**src/rtl/spu_issue_pkg.sv**
```systemverilog
// Shared types and constants for the SPU dual-issue scoreboard, decode and instruction fetch.
package spu_issue_pkg;

   localparam int NUM_REGS   = 128;
   localparam int ADDR_W     = 7;
   localparam int LAT_W      = 3;
   localparam int STAT_W_DEF = 32;
   localparam int NUM_RD     = 8;

   localparam logic PIPE_EVEN = 1'b0;
   localparam logic PIPE_ODD  = 1'b1;

   localparam logic [LAT_W-1:0] LAT_FX1    = 3'd2;
   localparam logic [LAT_W-1:0] LAT_FX2    = 3'd3;
   localparam logic [LAT_W-1:0] LAT_BYTE   = 3'd4;
   localparam logic [LAT_W-1:0] LAT_SHUF   = 3'd4;
   localparam logic [LAT_W-1:0] LAT_LS     = 3'd6;
   localparam logic [LAT_W-1:0] LAT_SP_INT = 3'd7;

   typedef struct packed {
      logic              vld;
      logic              pipe;
      logic              use_a;
      logic              use_b;
      logic              use_c;
      logic [ADDR_W-1:0] src_a;
      logic [ADDR_W-1:0] src_b;
      logic [ADDR_W-1:0] src_c;
      logic              wr;
      logic [ADDR_W-1:0] dst;
      logic [LAT_W-1:0]  lat;
   } issue_req_t;

   // cnt == 1 means the value reaches the forward macro in time for a consumer.
   function automatic logic is_busy(input logic [LAT_W-1:0] cnt);
      return cnt > LAT_W'(1);
   endfunction

endpackage

```
**src/rtl/spu_sb_table.sv**
```systemverilog
// Per-register countdown/young table with two issue write ports, bulk decrement and flush squash.
module spu_sb_table
   import spu_issue_pkg::*;
(
   input  logic                           clk,
   input  logic                           reset,
   input  logic                           stop,
   input  logic                           flush,
   input  logic                           we1,
   input  logic [ADDR_W-1:0]              wa1,
   input  logic [LAT_W-1:0]               wl1,
   input  logic                           we2,
   input  logic [ADDR_W-1:0]              wa2,
   input  logic [LAT_W-1:0]               wl2,
   input  logic [NUM_RD-1:0][ADDR_W-1:0]  raddr,
   output logic [NUM_RD-1:0][LAT_W-1:0]   rcnt
);

   logic [LAT_W-1:0]    cnt_q [NUM_REGS];
   logic [LAT_W-1:0]    cnt_d [NUM_REGS];
   logic [NUM_REGS-1:0] young_q;
   logic [NUM_REGS-1:0] young_d;

   always_comb begin
      for (int r = 0; r < NUM_REGS; r++) begin
         cnt_d[r]   = cnt_q[r];
         young_d[r] = young_q[r];
         if (flush) begin
            young_d[r] = 1'b0;
            if (young_q[r]) begin
               cnt_d[r] = '0;
            end else if (!stop && cnt_q[r] != '0) begin
               cnt_d[r] = cnt_q[r] - LAT_W'(1);
            end
         end else if (!stop) begin
            young_d[r] = 1'b0;
            if (cnt_q[r] != '0) begin
               cnt_d[r] = cnt_q[r] - LAT_W'(1);
            end
         end
      end
      // The issue cycle is the first of the lat cycles, so the stored remainder is lat-1.
      if (we1) begin
         cnt_d[wa1]   = wl1 - LAT_W'(1);
         young_d[wa1] = 1'b1;
      end
      if (we2) begin
         cnt_d[wa2]   = wl2 - LAT_W'(1);
         young_d[wa2] = 1'b1;
      end
   end

   always_ff @(posedge clk) begin
      if (reset) begin
         for (int r = 0; r < NUM_REGS; r++) begin
            cnt_q[r] <= '0;
         end
         young_q <= '0;
      end else begin
         cnt_q   <= cnt_d;
         young_q <= young_d;
      end
   end

   always_comb begin
      for (int i = 0; i < NUM_RD; i++) begin
         rcnt[i] = cnt_q[raddr[i]];
      end
   end

endmodule

```
**src/rtl/spu_issue_scoreboard.sv**
```systemverilog
// Dual-issue hazard check (RAW, WAW, pipe collision) between decode and register fetch.
module spu_issue_scoreboard
   import spu_issue_pkg::*;
#(
   parameter int STAT_W = STAT_W_DEF
) (
   input  logic              clk,
   input  logic              reset,
   input  logic              stop,
   input  logic              flush,
   input  logic              vld1,
   input  logic              vld2,
   input  logic              pipe1,
   input  logic              pipe2,
   input  logic              use_a1,
   input  logic              use_b1,
   input  logic              use_c1,
   input  logic              use_a2,
   input  logic              use_b2,
   input  logic              use_c2,
   input  logic [ADDR_W-1:0] src_a1,
   input  logic [ADDR_W-1:0] src_b1,
   input  logic [ADDR_W-1:0] src_c1,
   input  logic [ADDR_W-1:0] src_a2,
   input  logic [ADDR_W-1:0] src_b2,
   input  logic [ADDR_W-1:0] src_c2,
   input  logic              wr1,
   input  logic              wr2,
   input  logic [ADDR_W-1:0] dst1,
   input  logic [ADDR_W-1:0] dst2,
   input  logic [LAT_W-1:0]  lat1,
   input  logic [LAT_W-1:0]  lat2,
   output logic              issue1,
   output logic              issue2,
   output logic              dep_stall_instr1,
   output logic              dep_stall_instr2,
   output logic [STAT_W-1:0] stall_cnt
);

   issue_req_t                      req1;
   issue_req_t                      req2;
   logic [NUM_RD-1:0][ADDR_W-1:0]   raddr;
   logic [NUM_RD-1:0][LAT_W-1:0]    rcnt;
   logic                            src1_busy;
   logic                            src2_busy;
   logic                            waw1;
   logic                            waw2;
   logic                            raw12;
   logic                            waw12;
   logic [STAT_W-1:0]               stall_cnt_q;
   logic [STAT_W-1:0]               stall_cnt_d;

   always_comb begin
      req1 = '{vld: vld1, pipe: pipe1, use_a: use_a1, use_b: use_b1, use_c: use_c1,
               src_a: src_a1, src_b: src_b1, src_c: src_c1, wr: wr1, dst: dst1, lat: lat1};
      req2 = '{vld: vld2, pipe: pipe2, use_a: use_a2, use_b: use_b2, use_c: use_c2,
               src_a: src_a2, src_b: src_b2, src_c: src_c2, wr: wr2, dst: dst2, lat: lat2};
      raddr = {req2.dst, req1.dst, req2.src_c, req2.src_b, req2.src_a,
               req1.src_c, req1.src_b, req1.src_a};
   end

   spu_sb_table u_table (
      .clk   (clk),
      .reset (reset),
      .stop  (stop),
      .flush (flush),
      .we1   (issue1 & req1.wr & (req1.lat != '0)),
      .wa1   (req1.dst),
      .wl1   (req1.lat),
      .we2   (issue2 & req2.wr & (req2.lat != '0)),
      .wa2   (req2.dst),
      .wl2   (req2.lat),
      .raddr (raddr),
      .rcnt  (rcnt)
   );

   always_comb begin
      src1_busy = (req1.use_a & is_busy(rcnt[0])) | (req1.use_b & is_busy(rcnt[1]))
                | (req1.use_c & is_busy(rcnt[2]));
      src2_busy = (req2.use_a & is_busy(rcnt[3])) | (req2.use_b & is_busy(rcnt[4]))
                | (req2.use_c & is_busy(rcnt[5]));
      waw1  = req1.wr & (rcnt[6] > req1.lat);
      waw2  = req2.wr & (rcnt[7] > req2.lat);
      raw12 = req1.wr & ((req2.use_a & (req2.src_a == req1.dst))
                       | (req2.use_b & (req2.src_b == req1.dst))
                       | (req2.use_c & (req2.src_c == req1.dst)));
      waw12 = req1.wr & req2.wr & (req1.dst == req2.dst);

      issue1 = !reset & req1.vld & !stop & !flush & !src1_busy & !waw1;
      issue2 = issue1 & req2.vld & (req2.pipe != req1.pipe) & !src2_busy & !waw2
             & !raw12 & !waw12;
      dep_stall_instr1 = !reset & req1.vld & !issue1 & !flush;
      dep_stall_instr2 = !reset & req2.vld & !issue2 & !flush;

      stall_cnt_d = stall_cnt_q;
      if (!stop && req1.vld && !issue1 && stall_cnt_q != '1) begin
         stall_cnt_d = stall_cnt_q + STAT_W'(1);
      end
   end

   always_ff @(posedge clk) begin
      if (reset) begin
         stall_cnt_q <= '0;
      end else begin
         stall_cnt_q <= stall_cnt_d;
      end
   end

   assign stall_cnt = stall_cnt_q;

   always_ff @(posedge clk) begin
      if (!reset && issue1 && req1.wr) begin
         assert (req1.lat != '0);
      end
      if (!reset && issue2 && req2.wr) begin
         assert (req2.lat != '0);
      end
   end

endmodule
```
**config.mk**
```make
export PLATFORM = asap7
export DESIGN_NAME = spu_issue_scoreboard
export DESIGN_NICKNAME = d
export VERILOG_FILES = /design/src/rtl/spu_issue_pkg.sv /design/src/rtl/spu_sb_table.sv /design/src/rtl/spu_issue_scoreboard.sv
export SDC_FILE = /design/constraint.sdc
export NUM_CORES = 2
export LEC_CHECK = 0
export BUFFER_PORTS_ARGS = -buffer_cell BUFx2_ASAP7_75t_R
export CORE_ASPECT_RATIO = 1.4
export CORE_MARGIN = 1.2
export CORE_UTILIZATION = 60
export CORNER = TC
export CTS_CLUSTER_SIZE = 24
export DETAILED_ROUTE_END_ITERATION = 10
export PLACE_DENSITY = 0.83
export SETUP_SLACK_MARGIN = 5.0
export SLEW_MARGIN = 5
export SYNTH_ARGS = -nofsm -noshare
export SYNTH_HDL_FRONTEND = slang
export SYNTH_SLANG_ARGS = --single-unit
```
**constraint.sdc**
```tcl
# times in ps, capacitances in fF
create_clock -name clk -period 1310 [get_ports clk]
set_clock_uncertainty 10 [all_clocks]
set_input_delay 262 -clock clk [delete_from_list [all_inputs] [get_ports clk]]
set_output_delay 262 -clock clk [all_outputs]
set_load 5 [all_outputs]
```
# Word level (Yosys, flattened, before mapping)
# Cells that the tools add are included.
# op_classes
add_sub_neg	131
magnitude_cmp	22
eq_ne	6
n_mux	934
n_bitwise	50
reduce_logical	276
# ops
cell	n
3-bit two-way mux	658
384-bit bitwise mux	2
384-bit two-way mux	2
3-bit nonzero test	130
3-bit by 1-bit subtractor with 3-bit output, second input constant	130
1-bit two-way mux	258
128-bit two-way mux	2
128-bit bitwise OR	2
3-bit binary-select mux with 7-bit select	8
1-bit logical AND	135
8-bit greater-or-equal comparator, second input constant	8
7-bit inverter with 8-bit output	8
3-bit demux with 7-bit select	2
1-bit bitwise AND	34
32-bit by 1-bit adder with 32-bit output, second input constant	1
32-bit inequality test, second input constant	1
7-bit == test	4
3-bit by 1-bit > comparator with 1-bit output, second input constant	6
7-bit by 8-bit < comparator with 1-bit output, second input constant	2
8-bit by 1-bit < comparator with 1-bit output, second input constant	2
1-bit demux with 7-bit select	2
7-bit by 1-bit greater-or-equal comparator with 1-bit output, second input constant	2
1-bit zero test	11
3-bit > comparator	2
other kinds (2)	7
# totals
reg_bits	544
inputBits	78
wordCells	1549

# Depth between registers and ports, before layout
# logic_depth
word_depth	20
depth_mapped	19

# By module
# Synthesis repeated with hierarchy kept, for this count alone.
# hier_totals
cells_unflattened	9383
hier_area_um2	1029.173
# by_module_without_submodules
mod	n_inst	cells_per_inst	area_per_inst_um2	seq_area_each_um2
spu_sb_table	1	9106	994.866	149.299
spu_issue_scoreboard	1	277	34.307	9.331

# Worst setup path after synthesis
# Ideal clock, no wire load.
# synth_path
path_kind	input -> output
start	in src_b1[0]
end	out dep_stall_instr2
arrival_ps	705.7
required_time_ps	1038.0
setup_slack_ps	332.3
stages	14
path_buffers	4
path_cell_list	BUFx3 -> OR2x2 -> BUFx3 -> OA211x2 -> AND4x1 -> OR4x1 -> AO222x2 -> OA211x2 -> OR4x2 -> AO211x2 -> AO21x2 -> BUFx6f -> BUFx2 -> OA211x2
# synth_via
elab_chain_cells	20
# synth_lines
item	line_no	source
from (decl)	spu_issue_scoreboard.sv:22	input logic [ADDR_W-1:0] src_b1,
7-bit inverter with 8-bit output (implied by the code)	spu_sb_table.sv:67	rcnt[i] = cnt_q[raddr[i]];
3-bit binary-select mux with 7-bit select	spu_sb_table.sv:67	
3-bit two-way mux (implied by the code) (2 in series)	spu_sb_table.sv:67	
3-bit by 1-bit > comparator with 1-bit output	spu_issue_pkg.sv:36	return cnt > LAT_W'(1);
1-bit bitwise AND	spu_issue_scoreboard.sv:78	src1_busy = (req1.use_a & is_busy(rcnt[0])) | (req1.use_b & is_busy(rcnt[1]))
1-bit bitwise OR	spu_issue_scoreboard.sv:78	
1-bit bitwise OR	spu_issue_scoreboard.sv:79	| (req1.use_c & is_busy(rcnt[2]));
1-bit zero test	spu_issue_scoreboard.sv:89	issue1 = !reset & req1.vld & !stop & !flush & !src1_busy & !waw1;
1-bit bitwise AND (2 in series)	spu_issue_scoreboard.sv:89	
1-bit bitwise AND (4 in series)	spu_issue_scoreboard.sv:90	issue2 = issue1 & req2.vld & (req2.pipe != req1.pipe) & !src2_busy & !waw2
1-bit bitwise AND (2 in series)	spu_issue_scoreboard.sv:91	& !raw12 & !waw12;
1-bit zero test	spu_issue_scoreboard.sv:93	dep_stall_instr2 = !reset & req2.vld & !issue2 & !flush;
1-bit bitwise AND (2 in series)	spu_issue_scoreboard.sv:93	
to (decl)	spu_issue_scoreboard.sv:36	output logic dep_stall_instr2,
# No other way between the ends. The select of a mux whose other input is x is not followed.

# Worst setup path in the final report
# layout_path
start	in dst2[0]
end	out dep_stall_instr2
# layout_via
elab_chain_cells	13
word_cells_on_any_way	16
# layout_lines
item	line_no	source
from (decl)	spu_issue_scoreboard.sv:30	input logic [ADDR_W-1:0] dst2,
7-bit inverter with 8-bit output (implied by the code)	spu_sb_table.sv:67	
3-bit binary-select mux with 7-bit select	spu_sb_table.sv:67	
3-bit two-way mux (implied by the code) (2 in series)	spu_sb_table.sv:67	
3-bit > comparator	spu_issue_scoreboard.sv:83	waw2 = req2.wr & (rcnt[7] > req2.lat);
1-bit bitwise AND	spu_issue_scoreboard.sv:83	
1-bit zero test	spu_issue_scoreboard.sv:90	
1-bit bitwise AND	spu_issue_scoreboard.sv:90	
1-bit bitwise AND	spu_issue_scoreboard.sv:91	
1-bit bitwise AND *	spu_issue_scoreboard.sv:91	
1-bit zero test *	spu_issue_scoreboard.sv:93	
1-bit bitwise AND * (2 in series)	spu_issue_scoreboard.sv:93	
# Mark *: on every way between the ends. The rest lies on a longest branch, timed or not. The select of a mux whose other input is x is not followed.

==> results.toml <==
[power_and_ir_drop]
p_per_area_nw_per_um2 = 1450
vdd_ir_drop_max_uv = 1750
leakage_nw = 781

[finish]
area_growth_pct = -1.50
register_area_um2 = 159
nFillCells = 7017
n_antenna_cell = 0
drive_gt1_share_pct = 25.8
final_cell_mix = "832 x AO21x1, 579 x OR3x1, 562 x AND3x1, 544 x DFFHQNx1, 453 x INVx1"
final_common_cell = "AO21x1"
multiInputGateArea_um2 = 585
nNetsFinal = 6865

[hold_path]
holdCritStartpoint = "stall_cnt[31]"
worstHoldPathType = "flip-flop to flip-flop"
min_to = "stall_cnt[31]"
worstHoldPathCells = 1

[placement]
port_buffers = 113
hpwl_um = 23800
routabilityCongestion = 0.853

[die]
dieHeight_um = 46.3
rows = 162
core_area_um2 = 1370
die_area_um2 = 1560
ios = 114
start_util_pct = 60.4
die_x_um = 33.8

[setup_path]
r2r_start = "u_table.cnt_q[79]"
crit_chain = "BUFx3 > NOR2x1 > NAND2x1 > OAI22x1 > OR4x1 > AO221x1 > OR4x1 > OA31x2 > MAJx2 > AO211x2 > OA211x2 > BUFx2"
path_buf_inv = 2
max_stage_delay_ps = 137
critPathKind = "input port to output port"
ff2ff_setup_slack_ps = 495
critical_path_required_ps = 1038
worst_r2r_path_depth = 14
cp_data_arrival_time_ps = 946
path_max_fanout = 52
reg2reg_to = "u_table.cnt_q[252]"
cpLargestDelayFamily = "simple AND/OR/NAND/NOR gates"
critPathCaptureType = "output port"
startpoint_type = "input port"
crit_top_cell = "OR4x1"
critPathSlowestCell = "NOR2x1"

[outcome]
violations = "max-capacitance violations, max-slew violations"
outcome = "finished, violations left"

[route]
wirelength_um = 34700
routedWlPerCell_um = 4.81
vias_per_cell = 11.6
drc = 0
num_vias = 83624
antenna_left = 0
drt-initial-drc-count = 3326
dr.pass1.iters = 5

[grt]
grt-ovfl-total = 0
grt_pass1_vias = 70175
grt_pass1_wl_um = 46300
track_usage_pct = 24.8
grt_max_degree = 127

[timing]
fmax_mhz = 821
tightest_slew_ps = 367
finalCriticalPeriod_ps = 1218
slew_violations = 47
finalSetupTns_ps = 0
slew_headroom_pct = -14.7
finalHoldViolations = 0
post-route-period-util_pct = 93.0
setup_viol = 0
rsz0062_at_grt = "false"
whs_ps = 47.5

[clock_tree]
numCtsBuffers = 29
cts_root_buf = "BUFx16f"
clk_pin_slew_ps = 19
cts-htree-levels = 1
post_cts_resized = 0
ctsHoldBuffers = 0
insertion_delay_ps = 105
clock_path_buffers = 3
cts_tree = "done"
clock_sinks = 544
cts_setup_buffers = 0

[synthesis]
synth.area.top_cells = "DFFHQNx1 19%, AO21x1 8.8%, BUFx2 6.6%"
ys_types = 51
syn_area_um2 = 826
synth_warnings = 1
syn-mean-instance-area_um2 = 0.113
seq_area_frac_synth_pct = 19.2
ys_async_sr_fraction_pct = 0
yosys.area.top_type = "DFFHQNx1"
syn-num-nets = 7413
synth_top_area_share_pct = 19.2
synth_seq_cells = 544
synth-main-ff-cell = "DFFHQNx1"
syn-instance-count = 7335

[run]
drv_cap = 1
worst reg2reg max path, stage by stage, from the launching register on:
cell and delay, ps:
DFFHQNx1 102, NAND2x1 48, OA211x2 47, OA211x2 32, OR4x1 46, AO222x2 46
OA211x2 32, OR4x2 59, AO211x2 30, AO21x2 43, BUFx3 50, OR5x1 95
BUFx6f 59, OR3x1 69, OA211x2 37
cells by family (layout without fill, tap and decap cells):
kind of cell / Yosys count / count (layout) / synth area share (%)
AO/OA/AOI/OAI: 2806 / 2806 / 41.0
AND/OR/NAND/NOR: 2663 / 2663 / 29.2
buffers and inverters: 1284 / 756 / 9.90
flip-flops: 544 / 544 / 19.2
XOR/XNOR: 36 / 36 / 0.699
adder cells (fa/ha/maj): 2 / 2 / 0.0318
metrics by stage:
step                      cell area, um2  setup WS (ps)  instances  power [mW]  utilization, %
final                                813           91.6       7213        1.18            59.5
after global routing                 813            126       7213        1.18            59.5
after CTS                            813            148       7211        1.16            59.4
after detailed placement             797            148       7160       0.755            58.3
after global placement               797            151       7159       0.753            58.3
after floorplan                      826            332       7335       0.710               -
power breakdown:
group / internal, mW / switching, mW / leakage, nW
logic: 0.0791 / 0.183 / 639
registers: 0.492 / 0.000780 / 119
clock network: 0.236 / 0.189 / 23.0
total: 0.807 / 0.373 / 781
flip-flops by register name, indices dropped and copies added (netlist names):
| name | cells |
|---|---|
| u_table.young_q | 128 |
| stall_cnt | 32 |
| u_table.cnt_q | 384 |
per-layer routing:
metal	wire length (um)	up-vias	global-route usage [%]
M7	330	-	1.82
M6	811	127	2.04
M5	4810	710	19.5
M4	7290	3967	14.3
M3	14300	12291	44.9
M2	7150	40507	42.5
M1	-	26022	-
synthesized netlist by cell type (5+ instances only):
master,count
AND2x2,299
BUFx3,45
OAI21x1,99
OA33x2,27
OR5x1,20
OA211x2,378
INVx1,468
AND3x1,562
AO221x1,48
NAND2x1,390
BUFx6f,10
AO211x2,31
OR4x1,248
AOI221x1,209
BUFx4f,6
XNOR2x2,33
AO32x1,69
AO22x1,85
OA222x2,19
OR3x1,579
OAI22x1,91
INVx2,5
OR2x2,147
OA31x2,14
OA21x2,382
AND5x1,7
NOR2x1,303
AO31x2,12
AO222x2,25
AOI22x1,66
DFFHQNx1,544
AOI21x1,286
NAND3x1,17
OA22x2,65
AOI211x1,61
NOR3x1,14
BUFx2,747
AND4x1,69
AO21x1,834
how the worst max path moves through the flow:
stage                     startpoint               end  slack, ps  depth (start not counted)
final                        dst2[0]  dep_stall_instr2         92                         12
after global routing         dst1[0]            issue1        126                         12
after CTS                    dst2[0]  dep_stall_instr2        148                         12
after detailed placement     dst2[0]  dep_stall_instr2        148                         12
after global placement       dst2[0]  dep_stall_instr2        151                         12
after floorplan            src_b1[0]  dep_stall_instr2        332                         14
layout make-up:
class / count / area share (%)
clock inverter: 7 / 0.172
timing repair buffer: 230 / 2.58
multi-input combinational: 5507 / 72.0
sequential: 544 / 19.5
tap: 406 / 1.46
clock buffer: 44 / 1.71
inverter: 475 / 2.61
Power figures use the tool's default switching activity.
